The PDK used here is IHP SG13G2 with a modified .lib file: the timing, capacitance and power values were changed, while the .lef, .gds and wire RC files are unchanged. All results below are for the modified .lib, and differ from what the original PDK gives.

`src/rtl/div2_sequencer.sv`:
```
// Fixed-point divide sequencer: reads dividend/divisor bytes, writes floor(dividend*256/divisor) as 3 bytes.
// Start 1-then-0 launches a run; Ack holds until the next Start=1. Start is ignored while Busy.
module div2_sequencer #(
  parameter logic [7:0] IN_BASE  = 8'd0,
  parameter logic [7:0] OUT_BASE = 8'd4,
  parameter int         QBITS    = 24
) (
  input  logic       Clk,
  input  logic       Reset,
  input  logic       Start,
  output logic       Ack,
  output logic       Busy,
  output logic [7:0] MemAddr,
  output logic       MemWrEn,
  output logic [7:0] MemDataOut,
  input  logic [7:0] MemDataIn
);

  localparam int CW = $clog2(QBITS);

  typedef enum logic [3:0] {
    IDLE, RD_HI, RD_LO, RD_DIV, CAPT, DIVIDE, WR0, WR1, WR2, DONE
  } state_t;

  state_t           state;
  logic             armed;
  logic [7:0]       hi;
  logic [7:0]       lo;
  logic [7:0]       d;
  logic [7:0]       r;
  logic [QBITS-1:0] n;
  logic [QBITS-1:0] q;
  logic [CW-1:0]    cnt;

  // The remainder is always below D after each step, so 8 stored bits suffice;
  // the 9th bit only exists in the shifted trial value.
  logic [8:0]       r9;
  logic             qbit;
  logic [7:0]       r_sub;
  logic [QBITS-1:0] q_next;

  assign r9     = {r, n[QBITS-1]};
  assign qbit   = (r9 >= {1'b0, d});
  assign r_sub  = r9[7:0] - d;
  assign q_next = {q[QBITS-2:0], qbit};

  always_ff @(posedge Clk or posedge Reset) begin
    if (Reset) begin
      state      <= IDLE;
      armed      <= 1'b0;
      hi         <= '0;
      lo         <= '0;
      d          <= '0;
      r          <= '0;
      n          <= '0;
      q          <= '0;
      cnt        <= '0;
      Ack        <= 1'b0;
      Busy       <= 1'b0;
      MemAddr    <= '0;
      MemWrEn    <= 1'b0;
      MemDataOut <= '0;
    end else begin
      case (state)
        IDLE: begin
          if (armed && !Start) begin
            armed   <= 1'b0;
            state   <= RD_HI;
            Busy    <= 1'b1;
            MemAddr <= IN_BASE;
          end else if (Start) begin
            armed <= 1'b1;
          end
        end
        RD_HI: begin
          state   <= RD_LO;
          MemAddr <= IN_BASE + 8'd1;
        end
        RD_LO: begin
          hi      <= MemDataIn;
          state   <= RD_DIV;
          MemAddr <= IN_BASE + 8'd2;
        end
        RD_DIV: begin
          lo    <= MemDataIn;
          state <= CAPT;
        end
        CAPT: begin
          d <= MemDataIn;
          if (MemDataIn == 8'd0) begin
            q          <= '1;
            state      <= WR0;
            MemAddr    <= OUT_BASE;
            MemDataOut <= 8'hFF;
            MemWrEn    <= 1'b1;
          end else begin
            n     <= {hi, lo, 8'h00};
            r     <= '0;
            q     <= '0;
            cnt   <= CW'(QBITS - 1);
            state <= DIVIDE;
          end
        end
        DIVIDE: begin
          r   <= qbit ? r_sub : r9[7:0];
          q   <= q_next;
          n   <= {n[QBITS-2:0], 1'b0};
          cnt <= cnt - 1'b1;
          if (cnt == '0) begin
            state      <= WR0;
            MemAddr    <= OUT_BASE;
            MemDataOut <= q_next[23:16];
            MemWrEn    <= 1'b1;
          end
        end
        WR0: begin
          state      <= WR1;
          MemAddr    <= OUT_BASE + 8'd1;
          MemDataOut <= q[15:8];
        end
        WR1: begin
          state      <= WR2;
          MemAddr    <= OUT_BASE + 8'd2;
          MemDataOut <= q[7:0];
        end
        WR2: begin
          state   <= DONE;
          MemWrEn <= 1'b0;
          Busy    <= 1'b0;
          Ack     <= 1'b1;
        end
        DONE: begin
          if (Start) begin
            Ack   <= 1'b0;
            armed <= 1'b1;
            state <= IDLE;
          end
        end
        default: state <= IDLE;
      endcase
    end
  end

endmodule

```
`config.mk`:
```
export PLATFORM = ihp-sg13g2
export DESIGN_NAME = div2_sequencer
export DESIGN_NICKNAME = d
export VERILOG_FILES = /design/src/rtl/div2_sequencer.sv
export SDC_FILE = /design/constraint.sdc
export NUM_CORES = 1
export LEC_CHECK = 0
export BUFFER_PORTS_ARGS = -buffer_cell sg13g2_buf_2
export CAP_MARGIN = 30
export CORE_MARGIN = 22
export CORE_UTILIZATION = 30
export CTS_CLUSTER_DIAMETER = 40
export DETAILED_ROUTE_END_ITERATION = 6
export HOLD_SLACK_MARGIN = 0.15
export LIB_FILES = /design/modified/sg13g2_stdcell_typ_1p20V_25C.lib
export MAX_ROUTING_LAYER = Metal4
export SLEW_MARGIN = 10
export SYNTH_ARGS = -nofsm -noshare
export SYNTH_HDL_FRONTEND = slang
export SYNTH_SLANG_ARGS = --single-unit
```
`constraint.sdc`:
```
create_clock -name Clk -period 1.8 [get_ports Clk]
set_clock_uncertainty 0.2 [all_clocks]
set_input_delay 0.09 -clock Clk [delete_from_list [all_inputs] [get_ports Clk]]
set_output_delay 0.09 -clock Clk [all_outputs]
set_load 0.01 [all_outputs]
```
`ihp-sg13g2_excerpts/config.mk`:
```
# Some lines of ihp-sg13g2/config.mk
# A value set with ?= is a default, which the design's own settings replace.
export DONT_USE_CELLS += \
sg13g2_lgcp_1 \
sg13g2_sighold \
sg13g2_slgcp_1 \
sg13g2_dfrbp_2
export IO_PLACER_V ?= Metal2
export IO_PLACER_H ?= Metal3
export MIN_ROUTING_LAYER    ?= Metal2
export MAX_ROUTING_LAYER    ?= Metal5
```
`ihp-sg13g2_excerpts/tech.lef`:
```
# Some lines of ihp-sg13g2/lef/sg13g2_tech.lef
LAYER Metal1
  TYPE ROUTING ;
  DIRECTION HORIZONTAL ;
  PITCH 0.42 ;
  WIDTH 0.16 ;
END Metal1
LAYER Metal2
  TYPE ROUTING ;
  DIRECTION VERTICAL ;
  PITCH 0.48 ;
  WIDTH 0.20 ;
END Metal2
LAYER Metal3
  TYPE ROUTING ;
  DIRECTION HORIZONTAL ;
  PITCH 0.42 ;
  WIDTH 0.20 ;
END Metal3
LAYER Metal4
  TYPE ROUTING ;
  DIRECTION VERTICAL ;
  PITCH 0.48 ;
  WIDTH 0.20 ;
END Metal4
LAYER Metal5
  TYPE ROUTING ;
  DIRECTION HORIZONTAL ;
  PITCH 0.42 ;
  WIDTH 0.20 ;
END Metal5
# Some lines of ihp-sg13g2/lef/sg13g2_stdcell.lef
SITE CoreSite
  CLASS CORE ;
  SIZE 0.48 BY 3.78 ;
END CoreSite
```
`ihp-sg13g2_excerpts/setRC.tcl`:
```
# Some lines of ihp-sg13g2/setRC.tcl
# Resistance in kohm and capacitance in pF, per um of wire. Final timing uses extracted values instead.
set_layer_rc -layer Metal2 -resistance 2.53519E-03 -capacitance 1.69121E-04
set_layer_rc -layer Metal3 -resistance 1.54329E-03 -capacitance 1.82832E-04
set_layer_rc -layer Metal4 -resistance 6.31424E-04 -capacitance 1.66454E-04
set_layer_rc -layer Metal5 -resistance 6.84051E-04 -capacitance 8.57431E-05
set_wire_rc -signal -resistance 2.07259E-03 -capacitance 1.73072E-04
set_wire_rc -clock -resistance 2.48603E-03 -capacitance 1.44812E-04
```
`ihp-sg13g2_excerpts/modified/cells.lib`:
```
/* Modified .lib (not the original IHP SG13G2 values) */
/* Excerpt of the modified library that the flow read. Cells: for some kinds of gate, the type with
   the most instances after synthesis of the first run. It also covers part of the worst setup path
   after synthesis of the first run. Some of that path's arcs have their delay table, with only the
   index points near the path's slews and loads. Where several tables fit an arc's edges, the
   slowest sets its delay; tables that set no delay on this path are left out. Further tables are
   examples, with their first few index points only. Other cells, attributes and tables are omitted.
   */
/* /design/modified/sg13g2_stdcell_typ_1p20V_25C.lib (modified) */
library (sg13g2_stdcell_typ_1p20V_25C) {
  delay_model : table_lookup;
  capacitive_load_unit (1,pf);
  leakage_power_unit : "1pW";
  time_unit : "1ns";
  voltage_unit : "1V";
  nom_voltage : 1.2;
  power_lut_template (POWER_7x7ds1) {
    variable_1 : input_transition_time;
    variable_2 : total_output_net_capacitance;
  }
  lu_table_template (TIMING_DELAY_7x7ds1) {
    variable_1 : input_net_transition;
    variable_2 : total_output_net_capacitance;
  }
  power_lut_template (passive_POWER_7x1ds1) {
    variable_1 : input_transition_time;
  }
  cell (sg13g2_a21o_2) {
    area : 14.5152;
    pin (X) {
      direction : "output";
      function : "((A1*A2)+B1)";
      timing () {
        related_pin : "A2";
        timing_sense : positive_unate;
        timing_type : combinational;
        when : "!B1";
        cell_rise (TIMING_DELAY_7x7ds1) {
          index_1 ("0.0186, 0.0966, 0.174");
          index_2 ("0.001, 0.0468");
          values ( \
            "0.0477396, 0.0887305", \
            "0.0658027, 0.107111", \
            "0.0793527, 0.121403" \
          );
        }
      }
    }
    pin (A1) {
      direction : "input";
      capacitance : 0.0038843;
    }
    pin (A2) {
      direction : "input";
      capacitance : 0.00387579;
    }
    pin (B1) {
      direction : "input";
      capacitance : 0.00368303;
    }
  }
  cell (sg13g2_a21oi_1) {
    area : 9.072;
    cell_leakage_power : 160.268;
    pin (Y) {
      direction : "output";
      function : "!((A1*A2)+B1)";
      internal_power () {
        related_pin : "B1";
        rise_power (POWER_7x7ds1) {
          index_1 ("0.0186, 0.0966");
          index_2 ("0.001, 0.0234, 0.039");
          values ( \
            "0.00156539, 0.00187772, 0.00184891", \
            "0.0015239, 0.00170401, 0.00173753" \
          );
        }
      }
    }
    pin (A1) {
      direction : "input";
      capacitance : 0.00403865;
    }
    pin (A2) {
      direction : "input";
      capacitance : 0.00408632;
    }
    pin (B1) {
      direction : "input";
      capacitance : 0.00385691;
    }
  }
  cell (sg13g2_and2_1) {
    area : 9.072;
    cell_leakage_power : 312.375;
    pin (X) {
      direction : "output";
      function : "(A*B)";
    }
    pin (A) {
      direction : "input";
      capacitance : 0.0030765;
    }
    pin (B) {
      direction : "input";
      capacitance : 0.00306871;
    }
  }
  cell (sg13g2_and4_1) {
    area : 14.5152;
    pin (X) {
      direction : "output";
      function : "(A*B*C*D)";
      timing () {
        related_pin : "C";
        timing_sense : positive_unate;
        timing_type : combinational;
        cell_rise (TIMING_DELAY_7x7ds1) {
          index_1 ("0.0186, 0.0966");
          index_2 ("0.001, 0.0234");
          values ( \
            "0.113969, 0.183869", \
            "0.137747, 0.207891" \
          );
        }
      }
    }
    pin (A) {
      direction : "input";
      capacitance : 0.00286742;
    }
    pin (B) {
      direction : "input";
      capacitance : 0.00301991;
    }
    pin (C) {
      direction : "input";
      capacitance : 0.00301434;
    }
    pin (D) {
      direction : "input";
      capacitance : 0.00302397;
    }
  }
  cell (sg13g2_buf_1) {
    area : 7.2576;
    cell_leakage_power : 152.237;
    pin (X) {
      direction : "output";
      function : "A";
    }
    pin (A) {
      direction : "input";
      capacitance : 0.00210495;
    }
  }
  cell (sg13g2_buf_8) {
    area : 23.5872;
    pin (X) {
      direction : "output";
      function : "A";
      timing () {
        related_pin : "A";
        timing_sense : positive_unate;
        timing_type : combinational;
        cell_rise (TIMING_DELAY_7x7ds1) {
          index_1 ("0.0186, 0.0966");
          index_2 ("0.001, 0.1872");
          values ( \
            "0.0407854, 0.093959", \
            "0.0683853, 0.122417" \
          );
        }
      }
    }
    pin (A) {
      direction : "input";
      capacitance : 0.00796618;
    }
  }
  cell (sg13g2_dfrbpq_1) {
    area : 48.9888;
    cell_leakage_power : 684.091;
    pin (Q) {
      direction : "output";
      function : "IQ";
      timing () {
        related_pin : "CLK";
        timing_sense : non_unate;
        timing_type : rising_edge;
        cell_rise (TIMING_DELAY_7x7ds1) {
          index_1 ("0.0186, 0.0966, 0.174");
          index_2 ("0.001, 0.0234, 0.039");
          values ( \
            "0.101603, 0.144011, 0.172167", \
            "0.126024, 0.168806, 0.197037", \
            "0.142709, 0.185413, 0.213636" \
          );
        }
      }
    }
    pin (CLK) {
      direction : "input";
      capacitance : 0.00282507;
      internal_power () {
        rise_power (passive_POWER_7x1ds1) {
          index_1 ("0.0186, 0.0966");
          values ( \
            "0.0108259, 0.0104473" \
          );
        }
      }
    }
    pin (D) {
      direction : "input";
      capacitance : 0.00144801;
    }
    pin (RESET_B) {
      direction : "input";
      capacitance : 0.00518839;
    }
    ff (IQ,IQN) {
      clear : "RESET_B'";
      clocked_on : "CLK";
      next_state : "D";
    }
  }
  cell (sg13g2_inv_1) {
    area : 5.4432;
    cell_leakage_power : 93.8748;
    pin (Y) {
      direction : "output";
      function : "!(A)";
      timing () {
        related_pin : "A";
        timing_sense : negative_unate;
        timing_type : combinational;
        cell_rise (TIMING_DELAY_7x7ds1) {
          index_1 ("0.0186, 0.0966");
          index_2 ("0.001, 0.0234");
          values ( \
            "0.0193308, 0.0798031", \
            "0.0374434, 0.119736" \
          );
        }
      }
    }
    pin (A) {
      direction : "input";
      capacitance : 0.00278143;
    }
  }
  cell (sg13g2_mux2_1) {
    area : 18.144;
    cell_leakage_power : 578.897;
    pin (X) {
      direction : "output";
      function : "(!S*A0)+(S*A1)";
      timing () {
        related_pin : "A0";
        timing_sense : positive_unate;
        timing_type : combinational;
        cell_rise (TIMING_DELAY_7x7ds1) {
          index_1 ("0.0186, 0.0966");
          index_2 ("0.001, 0.0234, 0.039");
          values ( \
            "0.0482127, 0.0913093, 0.118398", \
            "0.0698852, 0.113185, 0.140333" \
          );
        }
      }
      internal_power () {
        related_pin : "S";
        rise_power (POWER_7x7ds1) {
          index_1 ("0.0186, 0.0966, 0.174");
          index_2 ("0.001, 0.0234, 0.039");
          values ( \
            "0.008986, 0.0093628, 0.00939002", \
            "0.00889558, 0.00925326, 0.00931108", \
            "0.00886469, 0.00915228, 0.00921327" \
          );
        }
      }
    }
    pin (A0) {
      direction : "input";
      capacitance : 0.00316983;
    }
    pin (A1) {
      direction : "input";
      capacitance : 0.00328846;
    }
    pin (S) {
      direction : "input";
      capacitance : 0.00575735;
    }
  }
  cell (sg13g2_nand2_1) {
    area : 7.2576;
    cell_leakage_power : 112.119;
    pin (Y) {
      direction : "output";
      function : "!(A*B)";
    }
    pin (A) {
      direction : "input";
      capacitance : 0.00300137;
    }
    pin (B) {
      direction : "input";
      capacitance : 0.00309724;
    }
  }
  cell (sg13g2_nand4_1) {
    area : 10.8864;
    pin (Y) {
      direction : "output";
      function : "!(A*B*C*D)";
      timing () {
        related_pin : "B";
        timing_sense : negative_unate;
        timing_type : combinational;
        cell_rise (TIMING_DELAY_7x7ds1) {
          index_1 ("0.0186, 0.0966");
          index_2 ("0.001, 0.0234");
          values ( \
            "0.0221828, 0.0672063", \
            "0.0425198, 0.0981021" \
          );
        }
      }
    }
    pin (A) {
      direction : "input";
      capacitance : 0.00298587;
    }
    pin (B) {
      direction : "input";
      capacitance : 0.00313075;
    }
    pin (C) {
      direction : "input";
      capacitance : 0.00315023;
    }
    pin (D) {
      direction : "input";
      capacitance : 0.00311931;
    }
  }
  cell (sg13g2_nor2_1) {
    area : 7.2576;
    cell_leakage_power : 186.578;
    pin (Y) {
      direction : "output";
      function : "!(A+B)";
      timing () {
        related_pin : "A";
        timing_sense : negative_unate;
        timing_type : combinational;
        cell_rise (TIMING_DELAY_7x7ds1) {
          index_1 ("0.0186, 0.0966");
          index_2 ("0.001, 0.0234, 0.039");
          values ( \
            "0.0381726, 0.157354, 0.239053", \
            "0.0597056, 0.185676, 0.26765" \
          );
        }
      }
    }
    pin (A) {
      direction : "input";
      capacitance : 0.00389207;
    }
    pin (B) {
      direction : "input";
      capacitance : 0.0037364;
    }
  }
  cell (sg13g2_o21ai_1) {
    area : 9.072;
    cell_leakage_power : 205.157;
    pin (Y) {
      direction : "output";
      function : "!((A1+A2)*B1)";
      timing () {
        related_pin : "A1";
        timing_sense : negative_unate;
        timing_type : combinational;
        cell_rise (TIMING_DELAY_7x7ds1) {
          index_1 ("0.0186, 0.0966");
          index_2 ("0.001, 0.0234");
          values ( \
            "0.05481, 0.183374", \
            "0.0781856, 0.209946" \
          );
        }
      }
    }
    pin (A1) {
      direction : "input";
      capacitance : 0.00367499;
    }
    pin (A2) {
      direction : "input";
      capacitance : 0.00364125;
    }
    pin (B1) {
      direction : "input";
      capacitance : 0.0034985;
    }
  }
  cell (sg13g2_or4_1) {
    area : 14.5152;
    cell_leakage_power : 191.128;
    pin (X) {
      direction : "output";
      function : "(A+B+C+D)";
      timing () {
        related_pin : "B";
        timing_sense : positive_unate;
        timing_type : combinational;
        cell_rise (TIMING_DELAY_7x7ds1) {
          index_1 ("0.0186, 0.0966");
          index_2 ("0.001, 0.0234");
          values ( \
            "0.0353879, 0.0715691", \
            "0.0573057, 0.0936749" \
          );
        }
      }
    }
    pin (A) {
      direction : "input";
      capacitance : 0.00302778;
    }
    pin (B) {
      direction : "input";
      capacitance : 0.00292167;
    }
    pin (C) {
      direction : "input";
      capacitance : 0.00288334;
    }
    pin (D) {
      direction : "input";
      capacitance : 0.00278728;
    }
  }
  cell (sg13g2_tielo) {
    area : 7.2576;
    cell_leakage_power : 132.472;
    pin (L_LO) {
      direction : "output";
      function : "0";
    }
  }
  cell (sg13g2_xor2_1) {
    area : 14.5152;
    cell_leakage_power : 343.76;
    pin (X) {
      direction : "output";
      function : "(A^B)";
      timing () {
        related_pin : "A";
        timing_sense : non_unate;
        timing_type : combinational;
        cell_rise (TIMING_DELAY_7x7ds1) {
          index_1 ("0.0186, 0.0966, 0.174");
          index_2 ("0.001, 0.0234, 0.039");
          values ( \
            "0.0557899, 0.181134, 0.266981", \
            "0.0829726, 0.212579, 0.298706", \
            "0.0996075, 0.239048, 0.325897" \
          );
        }
      }
    }
    pin (A) {
      direction : "input";
      capacitance : 0.0075263;
    }
    pin (B) {
      direction : "input";
      capacitance : 0.00672765;
    }
  }
}
```
(results with the modified .lib)
Cells and area after synthesis of the first run, for the excerpt's cell types
Instances and area: dfrbpq_1 (number 95, total area 4653.9 µm²); a21oi_1 (number 65, total area 589.7 µm²); nand2_1 (number 54, total area 391.9 µm²); nor2_1 (number 41, total area 297.6 µm²); o21ai_1 (number 39, total area 353.8 µm²); mux2_1 (number 37, total area 671.3 µm²); buf_1 (number 24, total area 174.2 µm²); and2_1 (number 20, total area 181.4 µm²); inv_1 (number 15, total area 81.6 µm²); nand4_1 (number 6, total area 65.3 µm²); or4_1 (number 5, total area 72.6 µm²); xor2_1 (number 4, total area 58.1 µm²); and4_1 (number 3, total area 43.5 µm²); buf_8 (number 2, total area 47.2 µm²); a21o_2 (number 1, total area 14.5 µm²); tielo (number 1, total area 7.3 µm²); types not in the excerpt (23) (number 111, total area 1233.5 µm²); all cells (number 523, total area 8937.5 µm²).

Cell delays on the worst setup path before layout of the first run
No wires, ideal clock.

Path type: reg2reg. Clock arrival at the launching flip-flop: 0.0000 ns.

Arcs: dfrbpq_1 (arc CLK -> Q, edges rise -> rise, input slew 0.0000 ns, fanout 5, output load 0.0183 pF, cell delay 0.1285 ns); nand2b_2 (arc A_N -> Y, edges rise -> rise, input slew 0.0544 ns, fanout 3, output load 0.0138 pF, cell delay 0.0746 ns); nand3_1 (arc B -> Y, edges rise -> fall, input slew 0.0330 ns, fanout 4, output load 0.0121 pF, cell delay 0.0895 ns); nand4_1 (arc B -> Y, edges fall -> rise, input slew 0.0897 ns, fanout 1, output load 0.0036 pF, cell delay 0.0470 ns); buf_4 (arc A -> X, edges rise -> rise, input slew 0.0351 ns, fanout 5, output load 0.0192 pF, cell delay 0.0691 ns); a21o_2 (arc A2 -> X, edges rise -> rise, input slew 0.0271 ns, fanout 2, output load 0.0063 pF, cell delay 0.0545 ns); and4_1 (arc C -> X, edges rise -> rise, input slew 0.0173 ns, fanout 1, output load 0.0081 pF, cell delay 0.1357 ns); buf_8 (arc A -> X, edges rise -> rise, input slew 0.0493 ns, fanout 5, output load 0.0182 pF, cell delay 0.0566 ns); and4_1 (arc C -> X, edges rise -> rise, input slew 0.0176 ns, fanout 1, output load 0.0030 pF, cell delay 0.1198 ns); or4_1 (arc B -> X, edges rise -> rise, input slew 0.0329 ns, fanout 1, output load 0.0014 pF, cell delay 0.0401 ns).

Data arrival time: 0.8155 ns. Required time: 1.5266 ns. Path slack: 0.7111 ns.

(results with the modified .lib)
==> metrics, run 1 <==
R2R setup slack 0.12 ns; Worst setup EP type register; H-tree Lvls 4; Top delay family on crit path buffers and inverters; CTS buffer count 17; pin count of the biggest net entering global routing 17; Slew Limit Fails 0; most frequent cells in the layout dlygate4sd3_1, dfrbpq_1, a21oi_1; worst hold path type register to register; CTS tree done; outcome finished with violations; detailed placement HPWL 11.6 mm; total vias in the final route 4485; period utilisation layout 93.3%; failing checks fanout limit; RR Startpoint cnt[0]$_DFFE_PP0P_; Rel. slew slack 87.8%; DR vias/cell between 6 and 7; Power, Total 10.5 mW; layout cell share with drive strength beyond 1 under 10%; # rows 45; Initial Util between 30% and 40%; most common cell after layout, fill and taps aside dlygate4sd3_1; hold_sp state[3]$_DFFE_PP0P_; grt total ovfl 0; pins over their fanout limit 1; Power Internal 7.27 mW; Warnings, synthesis 1; P per Cell Area between 800 and 900 nW/µm²; Yosys reg bits 95; Worst EP required 1.72 ns; Static Leak about 2500 nW; peak supply drop ~0.011 V; Seq/Total Area, Yosys 52.1%; clock share of power 14.6%; cell taking the most area after synthesis dfrbpq_1; gpl congestion 0.612; CP Launch Type register; Critical Path Fanout Max 4; Clock Sinks 95; DRC 0; drt first pass iters 4; chip height approximately 220 µm; R2R Path End MemAddr[1]$_DFFE_PP0P_; WHS Endpoint state[2]$_DFFE_PP0P_; Antenna diodes 0; top cells by area, synth dfrbpq_1, mux2_1, a21oi_1, nand2_1, o21ai_1; CP cell instances dlygate4sd3_1, nor3_2, nand2b_1, o21ai_1, nand2_2, nor2_2, o21ai_1, a21o_1, dlygate4sd3_1; Area growth syn-to-layout 38.1%; Global Route Usage Sum 7.37%; WS Path Type register to register; Switching Fraction 30.7%; Peak Freq 595 MHz; Cells after Synth between 500 and 600; Net Sw Power 3.22 mW; Syn Area/Cell 17.1 µm²; R2R cell count 9; TAP cells 0; Period minus WS final 1.68 ns; PortBufs 24; clk buf depth 2; WL/cell between 20 and 30 µm; DRT iter0 DRCs 276; RSZ-0062 raised after global routing false; vias in the first global route 4564; Buf+Inv Stages, Crit Path 2; max-cap violations 0; top_reg_cell synth dfrbpq_1; Reg clk slew, reported paths around 0.02 ns; DRT Wirelength ~19 mm; final setup violation count 0; nets 743; first-pass GRT wire length between 20 and 30 mm; worst skew pair latency roughly 0.2 ns; I/O Pins 30; Seq pwr share 43.1%; final number of hold-violating endpoints 0; Post-Syn Area 8940 µm²; Critical Path AT roughly 1.6 ns; Slew @ Worst Pin 0.306 ns; Synth cell types 39; Post-Route Setup TNS 0 ns; Core ar. just under 30000 µm²; root buffer cell buf_8; Comb power frac between 40 and 50%; hold depth 2; Final ANT Viol Nets 0; Max stage delay on crit path 0.32 ns; Slowest-stage cell, CP dlygate4sd3_1; die area about 47000 µm²; Yosys top cell area share 52.1%; initial antenna violation count 0; Die X between 200 and 250 µm
metal layers:
layer,up-vias,track usage (%),wire [µm]
Metal1,2275,-,-
Metal2,2107,13.9,10400
Metal3,103,8.01,7930
Metal4,0,0.0374,590
Metal5,-,-,0
cell families after synthesis:
family | synth area share, %
muxes | 7.51
buffers and inverters | 6.50
xor gates and xnor gates | 1.14
other | 0.0812
AOI/OAI and AO/OA | 13.2
and+or+nand+nor | 19.5
DFF | 52.1
power by group through the flow:
| stage | combinational (mW) | clock (mW) | sequential, mW |
|---|---|---|---|
| final | 4.44 | 1.53 | 4.52 |
| after global routing | 4.88 | 1.63 | 4.60 |
| after global placement | 2.74 | 0 | 4.67 |
| after CTS | 3.93 | 1.54 | 4.55 |
| after floorplan | 2.35 | 0 | 4.54 |
| after detailed placement | 2.82 | 0 | 4.71 |
worst min-delay path: stages, from the launching register on:
cell and delay (ns):
dfrbpq_1 0.11, buf_1 0.14, nor2_1 0.06
area by class of cell:
| class | instances | area, µm² |
|---|---|---|
| Clock inverter | 1 | 5.44 |
| Inverter | 16 | 90.7 |
| Fill cell | 1728 | 17000 |
| Timing Repair Buffer | 233 | 3110 |
| Multi-Input combinational cell | 364 | 3700 |
| Tie cell | 5 | 36.3 |
| Sequential cell | 95 | 4650 |
| Clock buffer | 17 | 749 |
cells in the mapped netlist, types with 4 or more instances:
cell and n:
buf_4 8, and2_1 20, nand2b_1 13, inv_1 15, mux2_1 37, nand2_1 54, buf_2 12, or4_1 5
nor2_1 41, o21ai_1 39, dfrbpq_1 95, nor2b_1 7, a22oi_1 7, a21o_1 9, nand3_1 23, nand4_1 6
a21oi_1 65, buf_1 24, xor2_1 4
metrics by stage:
step	worst slack (ns)	cell area (µm²)	hold slack [ns]	std cells	utilization, %
after floorplan	0.631	8970	-0.0293	527	-
after detailed placement	0.368	9100	-0.0249	560	31.0
after CTS	0.0366	11800	0.0184	694	40.1
final	0.120	12300	0.134	731	42.1
after global placement	0.417	9100	-0.0334	560	31.0
after global routing	0.0465	12300	0.157	731	42.1
how the worst max path moves through the flow:
stage	from	end	slack (ns)	cells after the start
floorplan	Reset	Ack$_DFFE_PP0P_	0.63	1
global placement	MemDataIn[7]	r[6]$_DFFE_PP0P_	0.42	8
detailed placement	MemDataIn[7]	r[6]$_DFFE_PP0P_	0.37	8
CTS	state[0]$_DFFE_PP0P_	MemAddr[1]$_DFFE_PP0P_	0.04	10
global route	state[0]$_DFFE_PP0P_	r[1]$_DFFE_PP0P_	0.05	10
finish	cnt[0]$_DFFE_PP0P_	MemAddr[1]$_DFFE_PP0P_	0.12	9
flip-flops by register name, summed over array words and instances, names as in the netlist:
signal and cells:
armed 1, cnt 5, n 16, d 8
MemDataOut 8, MemWrEn 1, Ack 1, r 8
MemAddr 3, hi 8, Busy 1, q 23
state 4, lo 8
what timing repair did:
action	CTS	global route
setup buffers	0	2
hold buffers	116	35
endpoints found under the hold margin	111	23
gates resized for setup	0	1
setup endpoints to repair	0	7
No activity file was read; power rests on OpenSTA's default activity.
==> inputs of run 2 (changes only) <==
- CORE_MARGIN: 22 -> 25
(results with the modified .lib)
==> run 2 against run 1 <==
Compared with the run above:
- the flow still finishes with violations (fanout limit)
- final area fell by 1.6%
- fmax decreased by 2.8%
- worst setup slack worse by 0.048 ns
- global-route usage is 0.43 points lower
- critical path depth increased by 1
- cell count down 1.8%
- count of clock-buffer cells in the layout did not move
- combinational power shrank 3%
- clock power barely moved
- routed wire length down 2.0%
- utilization down 0.55 points
- non-clock buffer count fell by 13
- critical path type is now primary input to register
- critical endpoint is now q[14]$_DFFE_PP0P_
==> metrics, run 2 (synthesized netlist as in run 1, its figures left out) <==
PortBufs 24 (unchanged); WS Path Type primary input to register; Power, Total 10.3 mW (-1.6%); Global Route Usage Sum 6.93% (-0.43 points); Clock Sinks 95 (unchanged); Critical Path Fanout Max 7 (+3); most common cell after layout, fill and taps aside dlygate4sd3_1; Period minus WS final 1.73 ns (+0.0482 ns); TAP cells 0 (unchanged); Worst EP required 1.72 ns (about the same); CP Launch Type primary input; CP most frequent cell dlygate4sd3_1; H-tree Lvls 4 (unchanged); DR vias/cell 6.26 (+2.0%); CP cell instances dlygate4sd3_1, buf_2, nor4_1, nand2_2, nor2_2, buf_1, a21oi_1, dlygate4sd3_1, a21oi_1, dlygate4sd3_1; vias in the first global route 4677 (+2.5%); Slew Limit Fails 0 (unchanged); drt first pass iters 4 (unchanged); CTS buffer count 17 (unchanged); Largest register FFs 23 (unchanged); Area growth syn-to-layout 35.9%; root buffer cell buf_8; DRT Wirelength 18.6 mm (-2.0%); Final ANT Viol Nets 0 (unchanged); Reg clk slew, reported paths 0.02 ns (about the same); gpl congestion 0.594 (-3.0%); RSZ-0062 raised after global routing false; first-pass GRT wire length 29.5 mm (-0.65%); DRC 0 (unchanged); Critical Path AT 1.65 ns (+0.05 ns); final number of hold-violating endpoints 0 (unchanged); DRT iter0 DRCs 226 (-18%); nets 730 (-1.7%); Worst setup EP type register; Slew @ Worst Pin 0.295 ns (-0.0108 ns); layout cell share with drive strength beyond 1 8.36% (+0.70 points); Static Leak 2550 nW (+0.78%); Max stage delay on crit path 0.28 ns (-0.04 ns); total vias in the final route 4494 (+0.20%); Die X 223 µm (+2.8%); RR Startpoint state[0]$_DFFE_PP0P_; # rows 45 (unchanged); launch point of the worst path MemDataIn[7]; peak supply drop 0.0101 V (-7.8%); Initial Util 30.6% (+0.085 points); pins over their fanout limit 1 (unchanged); most frequent cells in the layout dlygate4sd3_1, dfrbpq_1, a21oi_1; hold_sp r[3]$_DFFE_PP0P_; pin count of the biggest net entering global routing 17 (unchanged); Rel. slew slack 88.2% (+0.43 points); top flop regs q (23), n (16); outcome finished with violations; period utilisation layout 96.0% (+2.7 points); WL/cell 25.9 µm (-0.19%); CTS tree done; grt total ovfl 0 (unchanged); Largest Register q; Post-Route Setup TNS 0 ns (unchanged); final setup violation count 0 (unchanged); Core ar. 29200 µm² (-0.28%); max-cap violations 0 (unchanged); initial antenna violation count 0 (unchanged); die area 49600 µm² (+5.6%); chip height 223 µm (+2.8%); clk buf depth 2 (unchanged); detailed placement HPWL 11.7 mm (+0.71%); Peak Freq 579 MHz (-2.8%); worst skew pair latency 0.20 ns (about the same); worst hold path type register to register; P per Cell Area 850 nW/µm² (about the same); Slowest-stage cell, CP dlygate4sd3_1; Antenna diodes 0 (unchanged); failing checks fanout limit; I/O Pins 30 (unchanged)
-- run 2: cell count changes in the layout (fill, tap and decap cells not counted), sizes merged --
cell         delta
dlygate4sd3    -13
-- run 2: final timing paths --
kind	end	slack, ns	cells past startpoint
setup / recovery	q[14]$_DFFE_PP0P_	0.07	10
hold / removal	r[4]$_DFFE_PP0P_	0.11	3
setup reg to reg	r[5]$_DFFE_PP0P_	0.11	10
hold reg to reg	r[4]$_DFFE_PP0P_	0.11	3
max in group asynchronous	q[2]$_DFFE_PP0P_	0.51	7
min in group asynchronous	armed$_DFFE_PP0P_	0.42	4
-- run 2: final cells by class --
class                   count  area (µm²)
fillers                  1693       17100
flip-flops and latches     95        4650
multi-input cells         364        3700
repair buffers            220        2910
clock buffers              17         749
inverters                  16        90.7
tie cells                   5        36.3
clock inverters             1        5.44
-- run 2: per-layer routing --
layer,wire length (µm),vias up,GRT usage [%]
Metal2,9780,2102,12.6
Metal5,0,-,-
Metal4,883,0,0.215
Metal1,-,2249,-
Metal3,7910,143,7.78
-- run 2: what timing repair did --
action                                  4_1_cts  5_1_grt
resized for setup                             0        2
hold endpoints to repair                    124       20
endpoints found under the setup margin        0       10
setup buffers                                 0        3
hold buffers                                116       22
-- run 2: critical path: cells and delay by family --
family                 cells  cell delay [ns]
AO/OA/AOI/OAI              2             0.06
AND/OR/NAND/NOR            3             0.54
buffers and inverters      5             0.96
-- run 2: stage by stage --
stage / worst slack (ns) / hold slack, ns / instance area (µm²) / utilization (%) / instances
finish: 0.0720 / 0.113 / 12100 / 41.6 / 718
global placement: 0.476 / -0.0346 / 9100 / 31.1 / 559
floorplan: 0.631 / -0.0293 / 8970 / - / 527
detailed placement: 0.442 / -0.0305 / 9100 / 31.1 / 559
global route: 0.00481 / 0.158 / 12100 / 41.6 / 718
CTS: 0.0295 / 0.0172 / 11800 / 40.2 / 693
-- run 2: where the power goes --
part	total, mW	switching, mW	internal [mW]
combinational	4.30	2.24	2.06
clock	1.51	0.624	0.885
sequential	4.52	0.334	4.18
